[config.mk]
export PLATFORM = asap7
export DESIGN_NAME = interrupt_sequencer
export DESIGN_NICKNAME = d
export VERILOG_FILES = /design/src/rtl/interrupt_sequencer.sv
export SDC_FILE = /design/constraint.sdc
export NUM_CORES = 1
export LEC_CHECK = 0
export BUFFER_PORTS_ARGS = -buffer_cell BUFx2_ASAP7_75t_R
export CORE_MARGIN = 1
export CORE_UTILIZATION = 51
export CORNER = BC
export DETAILED_ROUTE_END_ITERATION = 10
export PLACE_DENSITY_LB_ADDON = 0.3
export REMOVE_ABC_BUFFERS = 1
export SLEW_MARGIN = 20
export SYNTH_ARGS = -nofsm -noshare
export SYNTH_HDL_FRONTEND = slang
export SYNTH_SLANG_ARGS = --single-unit
[constraint.sdc]
# times in ps, capacitances in fF
create_clock -name clk -period 260 [get_ports clk]
set_clock_uncertainty 10 [all_clocks]
set_input_delay 39 -clock clk [delete_from_list [all_inputs] [get_ports clk]]
set_output_delay 39 -clock clk [all_outputs]
set_load 10 [all_outputs]
[src/rtl/interrupt_sequencer.sv]
// Interrupt entry sequencer: waits for a safe pipeline point, pushes PC-high, PC-low and
// flags through the stack path, loads the vector PC, then stalls while the pipeline drains.
module interrupt_sequencer #(
    parameter int unsigned PC_W         = 32,
    parameter int unsigned DATA_W       = 16,
    parameter int unsigned FLAG_W       = 3,
    parameter int unsigned DRAIN_CYCLES = 2
) (
    input  logic              clk,
    input  logic              rst,
    input  logic              int_req,
    input  logic              busy_seq,
    input  logic              branch_pending,
    input  logic              reti_done,
    input  logic [PC_W-1:0]   pc_cur,
    input  logic [FLAG_W-1:0] flags_in,
    input  logic [PC_W-1:0]   vec_pc,
    output logic              stall,
    output logic              inject_push,
    output logic [DATA_W-1:0] push_data,
    output logic              pc_load,
    output logic [PC_W-1:0]   pc_load_val,
    output logic              int_ack,
    output logic              int_active,
    output logic [2:0]        seq_state
);

    typedef enum logic [2:0] {
        StIdle     = 3'd0,
        StWaitSafe = 3'd1,
        StPushH    = 3'd2,
        StPushL    = 3'd3,
        StPushF    = 3'd4,
        StLoad     = 3'd5,
        StDrain    = 3'd6
    } state_e;

    localparam int unsigned DrainM1   = (DRAIN_CYCLES == 0) ? 0 : DRAIN_CYCLES - 1;
    localparam logic [3:0]  DrainInit = DrainM1[3:0];

    state_e              state_q, state_d;
    logic                int_req_q;
    logic                pending_q, pending_d;
    logic                int_active_q, int_active_d;
    logic [PC_W-1:0]     pc_q, pc_d;
    logic [FLAG_W-1:0]   flags_q, flags_d;
    logic [3:0]          cnt_q, cnt_d;

    always_comb begin
        state_d      = state_q;
        pc_d         = pc_q;
        flags_d      = flags_q;
        cnt_d        = cnt_q;
        pending_d    = pending_q | (int_req & ~int_req_q);
        int_active_d = int_active_q & ~reti_done;
        unique case (state_q)
            StIdle: begin
                if (pending_q && !int_active_q) begin
                    state_d = StWaitSafe;
                end
            end
            StWaitSafe: begin
                if (!busy_seq && !branch_pending) begin
                    state_d = StPushH;
                    pc_d    = pc_cur;
                    flags_d = flags_in;
                end
            end
            StPushH: state_d = StPushL;
            StPushL: state_d = StPushF;
            StPushF: state_d = StLoad;
            StLoad: begin
                // A fresh edge in this very cycle still survives the clear.
                pending_d    = int_req & ~int_req_q;
                int_active_d = 1'b1;
                cnt_d        = DrainInit;
                state_d      = (DRAIN_CYCLES == 0) ? StIdle : StDrain;
            end
            StDrain: begin
                if (cnt_q == 4'd0) begin
                    state_d = StIdle;
                end else begin
                    cnt_d = cnt_q - 4'd1;
                end
            end
            default: state_d = StIdle;
        endcase
    end

    always_ff @(posedge clk) begin
        if (rst) begin
            state_q      <= StIdle;
            int_req_q    <= 1'b0;
            pending_q    <= 1'b0;
            int_active_q <= 1'b0;
            pc_q         <= '0;
            flags_q      <= '0;
            cnt_q        <= 4'd0;
        end else begin
            state_q      <= state_d;
            int_req_q    <= int_req;
            pending_q    <= pending_d;
            int_active_q <= int_active_d;
            pc_q         <= pc_d;
            flags_q      <= flags_d;
            cnt_q        <= cnt_d;
        end
    end

    always_comb begin
        stall       = 1'b0;
        inject_push = 1'b0;
        push_data   = '0;
        pc_load     = 1'b0;
        pc_load_val = '0;
        int_ack     = 1'b0;
        unique case (state_q)
            StPushH: begin
                stall       = 1'b1;
                inject_push = 1'b1;
                push_data   = pc_q[PC_W-1:DATA_W];
            end
            StPushL: begin
                stall       = 1'b1;
                inject_push = 1'b1;
                push_data   = pc_q[DATA_W-1:0];
            end
            StPushF: begin
                stall                  = 1'b1;
                inject_push            = 1'b1;
                push_data[FLAG_W-1:0]  = flags_q;
            end
            StLoad: begin
                stall       = 1'b1;
                pc_load     = 1'b1;
                pc_load_val = vec_pc;
                int_ack     = 1'b1;
            end
            StDrain: stall = 1'b1;
            default: ;
        endcase
    end

    assign int_active = int_active_q;
    assign seq_state  = state_q;

endmodule

Word-level counts from Yosys, hierarchy flattened
Cells that the tools add are included.
{ "classes": {"add_sub_neg": 1, "n_eq_ne": 10, "muxes": 14, "bitwise": 5, "reduce_logical": 13} }
{ "ops": {"columns": ["operator", "n"], "rows": [
  ["$mux W32", 1],
  ["$pmux W13 S2", 1],
  ["$pmux W3 S7", 1],
  ["$eq A3 B3 Y1 const B", 3],
  ["$mux W3", 3],
  ["$pmux W3 S3", 1],
  ["$ne A2 B2 Y1 const B", 4],
  ["$pmux W4 S2", 1],
  ["$eq A3 B2 Y1 const B", 2],
  ["$mux W1", 5],
  ["$reduce_or A5 Y1", 1],
  ["$logic_not A4 Y1", 1],
  ["$mux W4", 1],
  ["$reduce_and A2 Y1", 2],
  ["$sub A4 B1 Y4 const B", 1],
  ["$eq A3 B1 Y1 const B", 1],
  ["$logic_not A1 Y1", 3],
  ["$logic_not A3 Y1", 1],
  ["$reduce_and A3 Y1", 1],
  ["$reduce_or A3 Y1", 1],
  ["$and A1 B1 Y1", 2],
  ["$logic_and A1 B1 Y1", 2],
  ["$not A1 Y1", 2],
  ["$reduce_bool A2 Y1", 1],
  ["$or A1 B1 Y1", 1]
]} }
{ "totals": {"ff_bits": 45, "input_bits": 73, "out_inout_bits": 56, "elab_cells": 50} }

Depth between registers and ports, before layout
Gate-level depths: netlist (run 1).
{ "logic_depth": {"depth_word": 4, "depth_mapped": 7, "depth_no_buf": 5} }

Worst setup path before layout (run 1)
No wires, ideal clock.
{ "synth_timing": {"kind": "reg2out", "startpoint": "register state_q[0], in the netlist seq_state[0]", "endpoint": "output push_data[10]", "arrival_ps": 188.8, "required_time_ps": 211.0, "slack_ps": 22.2, "stages_incl_launch_ff": 6, "n_path_buf": 2, "cell_sequence": "DFFHQNx1 > INVx2 > OR3x4 > BUFx3 > BUFx6f > OAI22x1"} }
{ "synth_between": {"elab_chain_len": 2, "elab_cells_between_ends": 3, "classes_between": "eq/ne: 2; mux: 1"} }
{ "synth_lines": {"columns": ["item", "line_no", "text"], "rows": [
  ["start: declaration", "41", "state_e state_q, state_d;"],
  ["start signal: assignment", "92", "state_q <= StIdle;"],
  ["start signal: assignment", "100", "state_q <= state_d;"],
  ["$eq A3 B2 Y1", "117", "unique case (state_q)"],
  ["$pmux W13 S2 (*)", "117", null],
  ["end: declaration", "20", "output logic [DATA_W-1:0] push_data,"]
]} }
Every way passes the cells marked *; elsewhere a longest branch is shown, timed or not.

Worst setup path after layout (run 1)
{ "layout_timing": {"startpoint": "register state_q[1], in the netlist seq_state[1]", "endpoint": "output pc_load_val[26]"} }
{ "layout_between": {"elab_chain_len": 2} }
{ "layout_lines": {"columns": ["item", "line_no", "text"], "rows": [
  ["$eq A3 B3 Y1", "117", null],
  ["$mux W32", "117", null],
  ["end: declaration", "22", "output logic [PC_W-1:0] pc_load_val,"]
]} }
No other way between the ends.

==> metrics.md, run 1 <==
| Metric | Value |
|---|---|
| Die X | `10.1 µm` |
| Yosys warnings | `1` |
| Core Rows | `29` |
| Most common cell in the netlist | `DFFHQNx1` |
| CTS max path bufs | `2` |
| Setup-failing EPs final | `0` |
| Setup TNS | `0 ps` |
| Top cells by count, synth | `45 x DFFHQNx1, 44 x NAND2x1, 38 x OA211x2` |
| Post-route ant nets | `0` |
| Share of layout cells above drive strength 1 | `0.636` |
| Total track usage | `0.0860` |
| Final period utilization | `0.984` |
| Depth of the most critical reg-to-reg path | `5` |
| DR WL/cell | `1.71 µm` |
| Post-synth top area share | `0.393` |
| Placed cell areas | `approximately 42 µm²` |
| Final period demand of the worst path | `256 ps` |
| Starting DRT DRC Count | `66` |
| Pre-CTS setup slack | `approximately 29 ps` |
| Ys flop type | `DFFHQNx1` |
| Setup ws final | `4.20 ps` |
| H-tree depth | `2` |
| 1st-pass router iterations | `4` |
| Congestion Overflow GR | `0` |
| Layout area overhead | `31.1%` |
| RR Endpoint | `pc_q[4]$_SDFFE_PP0P_` |
| Final instance area | `between 40 and 50 µm²` |
| Antenna Cells | `0` |
| Crit-path max FO | `39` |
| DRC Markers | `0` |
| Fin. Hold Viols | `0` |
| Slew @ Worst Pin | `~75 ps` |
| Arrival time at the worst endpoint | `~210 ps` |
| Routed wire length | `around 730 µm` |
| Boundary pin count | `129` |
| VDD IR max | `3.16 mV` |
| Die area | `between 100 and 150 µm²` |
| Critical Path End Type | `primary output` |
| Cells after synthesis | `247` |
| Clk slew on worst S/H paths | `around 32 ps` |
| Synth area leaders | `DFFHQNx1 39%, OA211x2 13%, NAND2x1 12%, AND2x2 9.2%, OAI22x1 5.7%` |
| Synthesized area per cell | `0.135 µm²` |
| DIE HEIGHT | `10.1 µm` |
| Status | `finished clean` |
| Core ar. | `63.0 µm²` |
| Routed via count | `2703` |
| Fin nets | `440` |
| Worst setup path endpoint | `pc_load_val[26]` |
| F_max | `3.91 GHz` |
| Cell type with the largest total area after synthesis | `DFFHQNx1` |
| Pwr dens | `12800 nW/µm²` |
| Largest net degree at the start of global routing | `45` |
| Startpoint Class | `register` |
| CP required | `211 ps` |
| Reg2reg start | `seq_state[0]$_SDFFE_PP0P_` |
| Vias in the first global route | `2602` |
| CTS root buf | `BUFx2` |
| Clock sink count | `45` |
| TritonCTS clock tree | `built` |
| Worst Hold Class | `primary input to register` |
| CP Launch Point | `seq_state[1]$_SDFFE_PP0P_` |
| Post-synth cell types | `29` |
| Reg2Reg Setup Slack | `53 ps` |
| Pleak | `28.8 nW` |
| Post-synthesis sequential area ratio | `0.393` |
| Min-delay src | `rst` |
| Pins Over Slew Limit | `0` |
| Initial core utilization | `0.530` |
| Skew-Pair Late Insertion Delay | `40 ps` |
| Hold Slack | `2.41 ps` |
| Placer Congestion | `about 0.52` |
| TritonCTS Buffers | `5` |
| Port buffer count | `128` |
| Via-to-Cell Ratio | `6.35` |
| First-pass GRT wire length | `1150 µm` |
| DP Wirelength | `538 µm` |
| Synth async-reset ratio | `0` |
| Flops & latches, synth | `between 40 and 50` |
| Post-CTS Setup Bufs | `0` |
| Rel. slew slack | `0.765` |
| Max Cap Viol | `0` |
| Syn Std Cell Area | `33.4 µm²` |
| CP Class | `register to primary output` |
-- layout by cell type, fill, tap and decap left out, drive strengths merged, types with 3 or more instances in the layout --
cell type | netlist | final
OR3 | 8 | 10
OA211 | 38 | 38
NAND2 | 44 | 44
OA21 | 3 | 3
AOI21 | 3 | 3
NOR2 | 6 | 6
INV | 11 | 12
AND2 | 35 | 35
DFFHQN | 45 | 45
BUF | 25 | 142
AO32 | 3 | 3
OAI22 | 13 | 13
-- critical path: stages, from the launching register on --
cell       delay [ps]
DFFHQNx1           50
INVx4               9
OR3x4              39
CKINVDCx8          15
AND2x2             20
BUFx2              25
-- per-stage QoR --
stage / power (mW) / util / instances
3_3_place_gp: 0.441 / 0.674 / 415
3_5_place_dp: 0.442 / 0.674 / 415
6_report: 0.560 / 0.695 / 426
2_1_floorplan: 0.407 / - / 222
5_1_grt: 0.574 / 0.695 / 426
4_1_cts: 0.561 / 0.688 / 425
-- how the worst min path moves through the flow --
stage                            end  slack, ps  depth (start not counted)
6_report       cnt_q[2]$_SDFFE_PP0P_          2                          2
5_1_grt        cnt_q[2]$_SDFFE_PP0P_          1                          2
4_1_cts        cnt_q[2]$_SDFFE_PP0P_          2                          2
3_5_place_dp   cnt_q[3]$_SDFFE_PP0P_         32                          2
3_3_place_gp   cnt_q[3]$_SDFFE_PP0P_         31                          2
2_1_floorplan  cnt_q[1]$_SDFFE_PP0P_         24                          1
-- logic make-up (layout without fill, tap and decap cells) --
group / after synthesis / count (layout) / synth area share
compound gates: 62 / 62 / 0.228
buf+inv: 36 / 155 / 0.0969
flops: 45 / 45 / 0.393
simple gates: 104 / 106 / 0.283
-- metal layers --
| metal | global-route usage | wire, µm | up-vias |
|---|---|---|---|
| M1 | - | - | 1093 |
| M2 | 0.186 | 265 | 1389 |
| M3 | 0.159 | 312 | 172 |
| M4 | 0.0515 | 119 | 49 |
| M5 | 0.0279 | 33 | 0 |
| M6 | 0 | 0 | 0 |
| M7 | 0 | 0 | - |
-- power breakdown --
| group | switching, mW | internal [mW] | leakage (nW) |
|---|---|---|---|
| logic | 0.0667 | 0.0642 | 21.0 |
| clock network | 0.0890 | 0.0369 | 0.391 |
| registers | 0.0153 | 0.288 | 7.43 |
| total | 0.171 | 0.389 | 28.8 |
-- layout make-up --
class	count	area [µm²]
Fill cell	381	19.2
Clock inverter	2	0.175
Multi-Input combinational cell	168	17.2
Inverter	11	0.889
Sequential cell	45	13.1
Timing Repair Buffer	136	10.2
Tap cell	58	1.69
Clock buffer	6	0.437
-- registers in the layout (all words and copies together), names as in the netlist --
register / flops
flags_q: 3
pc_q: 32
seq_state: 3
cnt_q: 4
pending_q: 1
int_req_q: 1
int_active: 1
-- repair_timing --
| item | 4_1_cts | 5_1_grt |
|---|---|---|
| gates resized for setup | 3 | 12 |
| gates cloned | 1 | 1 |
| pin swaps | 2 | 1 |
| endpoints found under the setup margin | 47 | 45 |
| hold buffers | 1 | 0 |
| hold endpoints to repair | 1 | 0 |
Note: power is estimated with default switching activity, not from simulation.
==> inputs of run 2 (changes only) <==
==> constraint.sdc (replaced) <==
# times in ps, capacitances in fF
create_clock -name clk -period 305 [get_ports clk]
set_clock_uncertainty 10 [all_clocks]
set_input_delay 45.75 -clock clk [delete_from_list [all_inputs] [get_ports clk]]
set_output_delay 45.75 -clock clk [all_outputs]
set_load 10 [all_outputs]
==> metrics.md, run 2 (same netlist as run 1, synthesis figures left out) <==
| Metric | Value |
|---|---|
| CP max-delay cell | `DFFHQNx1` |
| DR WL/cell | `1.70 µm (-0.75%)` |
| Routed wire length | `716 µm (-1.9%)` |
| Fill count | `384 (+0.79%)` |
| F_max | `approximately 3.5 GHz` |
| Antenna Cells | `0 (unchanged)` |
| Status | `finished clean` |
| Slew @ Worst Pin | `150 ps (+75.2 ps)` |
| Biggest regs | `pc_q x32, cnt_q x4` |
| Skew-Pair Late Insertion Delay | `40 ps (about the same)` |
| RR Endpoint | `pc_q[25]$_SDFFE_PP0P_` |
| CTS root buf | `BUFx2` |
| Setup-failing EPs final | `0 (unchanged)` |
| Wire length on M2 | `249 µm (-6.0%)` |
| Clk slew on worst S/H paths | `29 ps (-3 ps)` |
| First-pass GRT wire length | `1140 µm (-0.78%)` |
| DIE HEIGHT | `10.1 µm (unchanged)` |
| Hold-fix buffers, CTS | `0 (-1)` |
| Initial core utilization | `0.530 (unchanged)` |
| VDD IR max | `2.78 mV (-12%)` |
| Critical path depth | `5 (unchanged)` |
| Vias in the first global route | `2532 (-2.7%)` |
| Boundary pin count | `129 (unchanged)` |
| Core ar. | `63.0 µm² (unchanged)` |
| RSZ-0062 raised after global routing | `false` |
| CP Launch Point | `seq_state[1]$_SDFFE_PP0P_` |
| Pleak | `27.8 nW (-3.5%)` |
| Final period demand of the worst path | `287 ps` |
| WP buf/inv | `3 (unchanged)` |
| Most frequent cells in the layout | `134 x BUFx2, 45 x DFFHQNx1, 44 x NAND2x1, 38 x OA211x2, 35 x AND2x2` |
| TritonCTS Buffers | `5 (unchanged)` |
| TritonCTS clock tree | `built` |
| Layout area overhead | `28.6%` |
| Number of flip-flops under the largest register name | `32 (unchanged)` |
| Worst Hold Class | `primary input to register` |
| Largest Register | `pc_q` |
| Pre-CTS setup slack | `53.8 ps (+24.9 ps)` |
| DP Wirelength | `548 µm (+2.0%)` |
| Routed wl M3 | `307 µm (-1.6%)` |
| Largest net degree at the start of global routing | `40 (-11%)` |
| Max Cap Viol | `0 (unchanged)` |
| Pwr dens | `11100 nW/µm² (-14%)` |
| Reg2reg start | `seq_state[2]$_SDFFE_PP0P_` |
| Depth of the most critical reg-to-reg path | `5 (unchanged)` |
| Non-filler cells, final | `421 (-1.2%)` |
| Via-to-Cell Ratio | `6.24 (-1.7%)` |
| Crit-path max FO | `39 (unchanged)` |
| Placed cell count | `413 (-0.48%)` |
| Post-CTS sizing | `0 (-3)` |
| DRC Markers | `0 (unchanged)` |
| Routed wl M4 | `120 µm (+0.84%)` |
| Congestion Overflow GR | `0 (unchanged)` |
| Critical Path End Type | `primary output` |
| Fin. Hold Viols | `0 (unchanged)` |
| CP required | `249 ps (+38 ps)` |
| Placer Congestion | `0.511 (-2.4%)` |
| Post-route ant nets | `0 (unchanged)` |
| Clock sink count | `45 (unchanged)` |
| CTS max path bufs | `2 (unchanged)` |
| Startpoint Class | `register` |
| Reg2Reg Setup Slack | `77 ps (+23 ps)` |
| Die X | `10.1 µm (unchanged)` |
| 1st-pass router iterations | `3 (-1)` |
| Share of layout cells above drive strength 1 | `0.628 (-0.00777)` |
| Port buffer count | `128 (unchanged)` |
| Post-CTS Setup Bufs | `0 (unchanged)` |
| Critical path cell sequence | `INVx4 -> OR3x4 -> INVx3 -> AND2x2 -> BUFx2` |
| Most common cell after layout, fill and taps aside | `BUFx2` |
| Pins Over Slew Limit | `0 (unchanged)` |
| Final period utilization | `0.942` |
| Core Rows | `29 (unchanged)` |
| CP Class | `register to primary output` |
| Rel. slew slack | `0.530 (-0.235)` |
| Routed via count | `2625 (-2.9%)` |
| Total track usage | `0.0866 (+0.000600)` |
| Starting DRT DRC Count | `47 (-29%)` |
| CP max stage delay | `62 ps (+12 ps)` |
| Setup ws final | `17.8 ps (+13.6 ps)` |
| Die area | `102 µm² (unchanged)` |
| Kind of cell adding the most delay to the critical path | `buffers and inverters` |
| Fin nets | `435 (-1.1%)` |
| Arrival time at the worst endpoint | `231 ps (+25 ps)` |
| Total power | `475 µW (-15%)` |
| Worst setup path endpoint | `pc_load_val[23]` |
| H-tree depth | `2 (unchanged)` |
## run 2: worst min-delay path by stage
stage,from,to,slack (ps),depth (start not counted)
CTS,int_req,int_req_q$_SDFF_PP0_,7,2
global placement,cnt_q[3]$_SDFFE_PP0P_,cnt_q[3]$_SDFFE_PP0P_,31,2
floorplan,cnt_q[3]$_SDFFE_PP0P_,cnt_q[3]$_SDFFE_PP0P_,30,2
finish,int_req,int_req_q$_SDFF_PP0_,8,2
global route,int_req,int_req_q$_SDFF_PP0_,6,2
detailed placement,cnt_q[3]$_SDFFE_PP0P_,cnt_q[3]$_SDFFE_PP0P_,32,2
## run 2: stage by stage
step	utilization	hold slack [ps]	TNS [ps]	cell area, µm²
5_1_grt	0.682	5.85	0	43.0
4_1_cts	0.682	7.15	0	42.9
3_3_place_gp	0.672	31.5	0	42.3
2_1_floorplan	-	30.2	-952	30.8
3_5_place_dp	0.672	31.6	0	42.3
6_report	0.682	7.54	0	43.0
## run 2: cell type report
cell class                      count  area (µm²)  share of cell area
Multi-Input combinational cell    166        17.0               0.397
Sequential cell                    45        13.1               0.305
Timing Repair Buffer              133        9.83               0.229
Tap cell                           58        1.69              0.0394
Inverter                           11       0.642              0.0149
Clock buffer                        7       0.554              0.0129
Clock inverter                      1      0.0729             0.00170
## run 2: report_power, final
| group | internal [mW] | switching, mW |
|---|---|---|
| Combinational | 0.0524 | 0.0539 |
| Clock | 0.0362 | 0.0725 |
| Sequential | 0.245 | 0.0144 |
## run 2: per-layer routing
metal  share of wire  global-route usage  vias to the layer above
M1                 -                   -                     1079
M2              0.35               0.180                     1329
M3              0.43               0.164                      167
M4              0.17              0.0531                       50
M5             0.053              0.0287                        0
M6                 0                   0                        0
M7                 0                   0                        -
==> inputs of run 3 (changes only) <==
--- a/config.mk
+++ b/config.mk
@@ -7,7 +7,7 @@
 export LEC_CHECK = 0
 export BUFFER_PORTS_ARGS = -buffer_cell BUFx2_ASAP7_75t_R
 export CORE_MARGIN = 1
-export CORE_UTILIZATION = 51
+export CORE_UTILIZATION = 48
 export CORNER = BC
 export DETAILED_ROUTE_END_ITERATION = 10
 export PLACE_DENSITY_LB_ADDON = 0.3
==> constraint.sdc (replaced) <==
# times in ps, capacitances in fF
create_clock -name clk -period 290 [get_ports clk]
set_clock_uncertainty 10 [all_clocks]
set_input_delay 43.5 -clock clk [delete_from_list [all_inputs] [get_ports clk]]
set_output_delay 43.5 -clock clk [all_outputs]
set_load 10 [all_outputs]
==> metrics.md, run 3 (same netlist as run 1, synthesis figures left out) <==
| Metric | Value |
|---|---|
| CTS max path bufs | `2 (unchanged)` |
| Routed via count | `2742 (+4.5%)` |
| Via-to-Cell Ratio | `6.47 (+3.7%)` |
| Largest net degree at the start of global routing | `40 (unchanged)` |
| Port buffer count | `128 (unchanged)` |
| Vias in the first global route | `2575 (+1.7%)` |
| Share of layout cells above drive strength 1 | `0.635 (+0.00652)` |
| H-tree depth | `2 (unchanged)` |
| Skew-Pair Late Insertion Delay | `42 ps (+3 ps)` |
| Final core utilization | `0.650 (-0.0319)` |
| Initial core utilization | `0.499 (-0.0311)` |
| Die area | `107 µm² (+5.0%)` |
| Worst Hold Class | `primary input to register` |
| Number of flip-flops under the largest register name | `32 (unchanged)` |
| Pleak | `28.2 nW (+1.5%)` |
| First-pass GRT wire length | `1190 µm (+3.9%)` |
| Arrival time at the worst endpoint | `230 ps (-2 ps)` |
| Rel. slew slack | `0.810 (+0.280)` |
| CP required | `237 ps (-13 ps)` |
| VDD IR max | `3.23 mV (+16%)` |
| Setup TNS | `0 ps (unchanged)` |
| Final period demand of the worst path | `283 ps` |
| Total power | `510 µW (+7.3%)` |
| Fin nets | `436 (+0.23%)` |
| DR WL/cell | `1.76 µm (+3.6%)` |
| Routed wire length | `747 µm (+4.3%)` |
| Boundary pin count | `129 (unchanged)` |
| Clk slew on worst S/H paths | `33 ps (+5 ps)` |
| 1st-pass router iterations | `3 (unchanged)` |
| Congestion Overflow GR | `0 (unchanged)` |
| RSZ-0062 raised after global routing | `false` |
| TritonCTS Buffers | `5 (unchanged)` |
| Critical Path End Type | `primary output` |
| Fin. Hold Viols | `0 (unchanged)` |
| F_max | `3.53 GHz` |
| Layout area overhead | `30.3%` |
| CP Class | `register to primary output` |
| Clock sink count | `45 (unchanged)` |
| Core ar. | `66.9 µm² (+6.2%)` |
| Antenna Cells | `0 (unchanged)` |
| Final period utilization | `0.977` |
| Max Cap Viol | `0 (unchanged)` |
| Die X | `10.3 µm (+2.5%)` |
| Most frequent cells in the layout | `134 x BUFx2, 44 x NAND2x1, 43 x DFFHQNx1, 38 x OA211x2, 35 x AND2x2` |
| CTS root buf | `BUFx2` |
| Slew @ Worst Pin | `60.9 ps (-89.5 ps)` |
| Biggest regs | `pc_q x32, cnt_q x4` |
| Startpoint Class | `register` |
| Setup-failing EPs final | `0 (unchanged)` |
| Core Rows | `30 (+3.4%)` |
| Most common cell after layout, fill and taps aside | `BUFx2` |
| Placer Congestion | `0.525 (+2.9%)` |
| Crit-path max FO | `39 (unchanged)` |
| Pins Over Slew Limit | `0 (unchanged)` |
| Status | `finished clean` |
| DRC Markers | `0 (unchanged)` |
| Fill count | `365 (-4.9%)` |
| DP Wirelength | `567 µm (+3.4%)` |
| TritonCTS clock tree | `built` |
| Starting DRT DRC Count | `49 (+4.3%)` |
| Total track usage | `0.0841 (-0.00252)` |
| DIE HEIGHT | `10.3 µm (+2.5%)` |
| Post-route ant nets | `0 (unchanged)` |
| Pwr dens | `11700 nW/µm² (+6.0%)` |
| Largest Register | `pc_q` |
-- run 3: timing repair --
| item | 4_1_cts | 5_1_grt |
|---|---|---|
| gates resized for setup | 1 | 2 |
| endpoints found under the hold margin | 0 | 1 |
| setup buffers | 0 | 0 |
| setup endpoints to repair | 32 | 45 |
| hold buffers | 0 | 1 |
-- run 3: area by class of cell --
type	instances	area [µm²]	share of cell area
Inverter	11	0.642	0.0148
Timing Repair Buffer	134	10.0	0.230
Tap cell	60	1.75	0.0402
Multi-Input combinational cell	166	17.0	0.392
Clock buffer	5	0.365	0.00838
Sequential cell	45	13.2	0.302
Clock inverter	3	0.525	0.0121
-- run 3: path summary, 6_finish.rpt --
path / start / end / slack [ps] / depth (start not counted)
min reg2reg: cnt_q[3]$_SDFFE_PP0P_ / cnt_q[3]$_SDFFE_PP0P_ / 33 / 2
max: seq_state[1]$_SDFFE_PP0P_ / pc_load_val[19] / 7 / 5
min: rst / cnt_q[1]$_SDFFE_PP0P_ / 5 / 2
max reg2reg: seq_state[2]$_SDFFE_PP0P_ / pc_q[28]$_SDFFE_PP0P_ / 65 / 6
-- run 3: worst max-delay path, stage by stage (launching register included) --
cell and delay, ps:
DFFHQNx2 59, INVx4 10, OR3x4 35, INVx3 28, AND2x2 23, BUFx2 25
-- run 3: through the flow --
step | cell area (µm²) | instances | setup slack [ps] | hold slack (ps)
finish | 43.5 | 424 | 6.71 | 5.44
detailed placement | 42.5 | 415 | 39.9 | 31.2
floorplan | 30.8 | 222 | -42.2 | 28.2
global placement | 42.5 | 415 | 42.2 | 30.9
global route | 43.5 | 424 | 0.120 | 3.73
CTS | 43.4 | 423 | 1.93 | 0.680
-- run 3: power by group --
| group | internal, mW | total, mW | switching, mW |
|---|---|---|---|
| clock | 0.0338 | 0.123 | 0.0889 |
| sequential | 0.259 | 0.274 | 0.0155 |
| combinational | 0.0555 | 0.113 | 0.0570 |
-- run 3: metal layers --
layer  part of all wire  wire [µm]  track usage
M2                 0.34        256        0.175
M7                    0          0            0
M3                 0.44        328        0.149
M6                    0          0            0
M4                 0.11         80       0.0397
M5                 0.11         82       0.0526
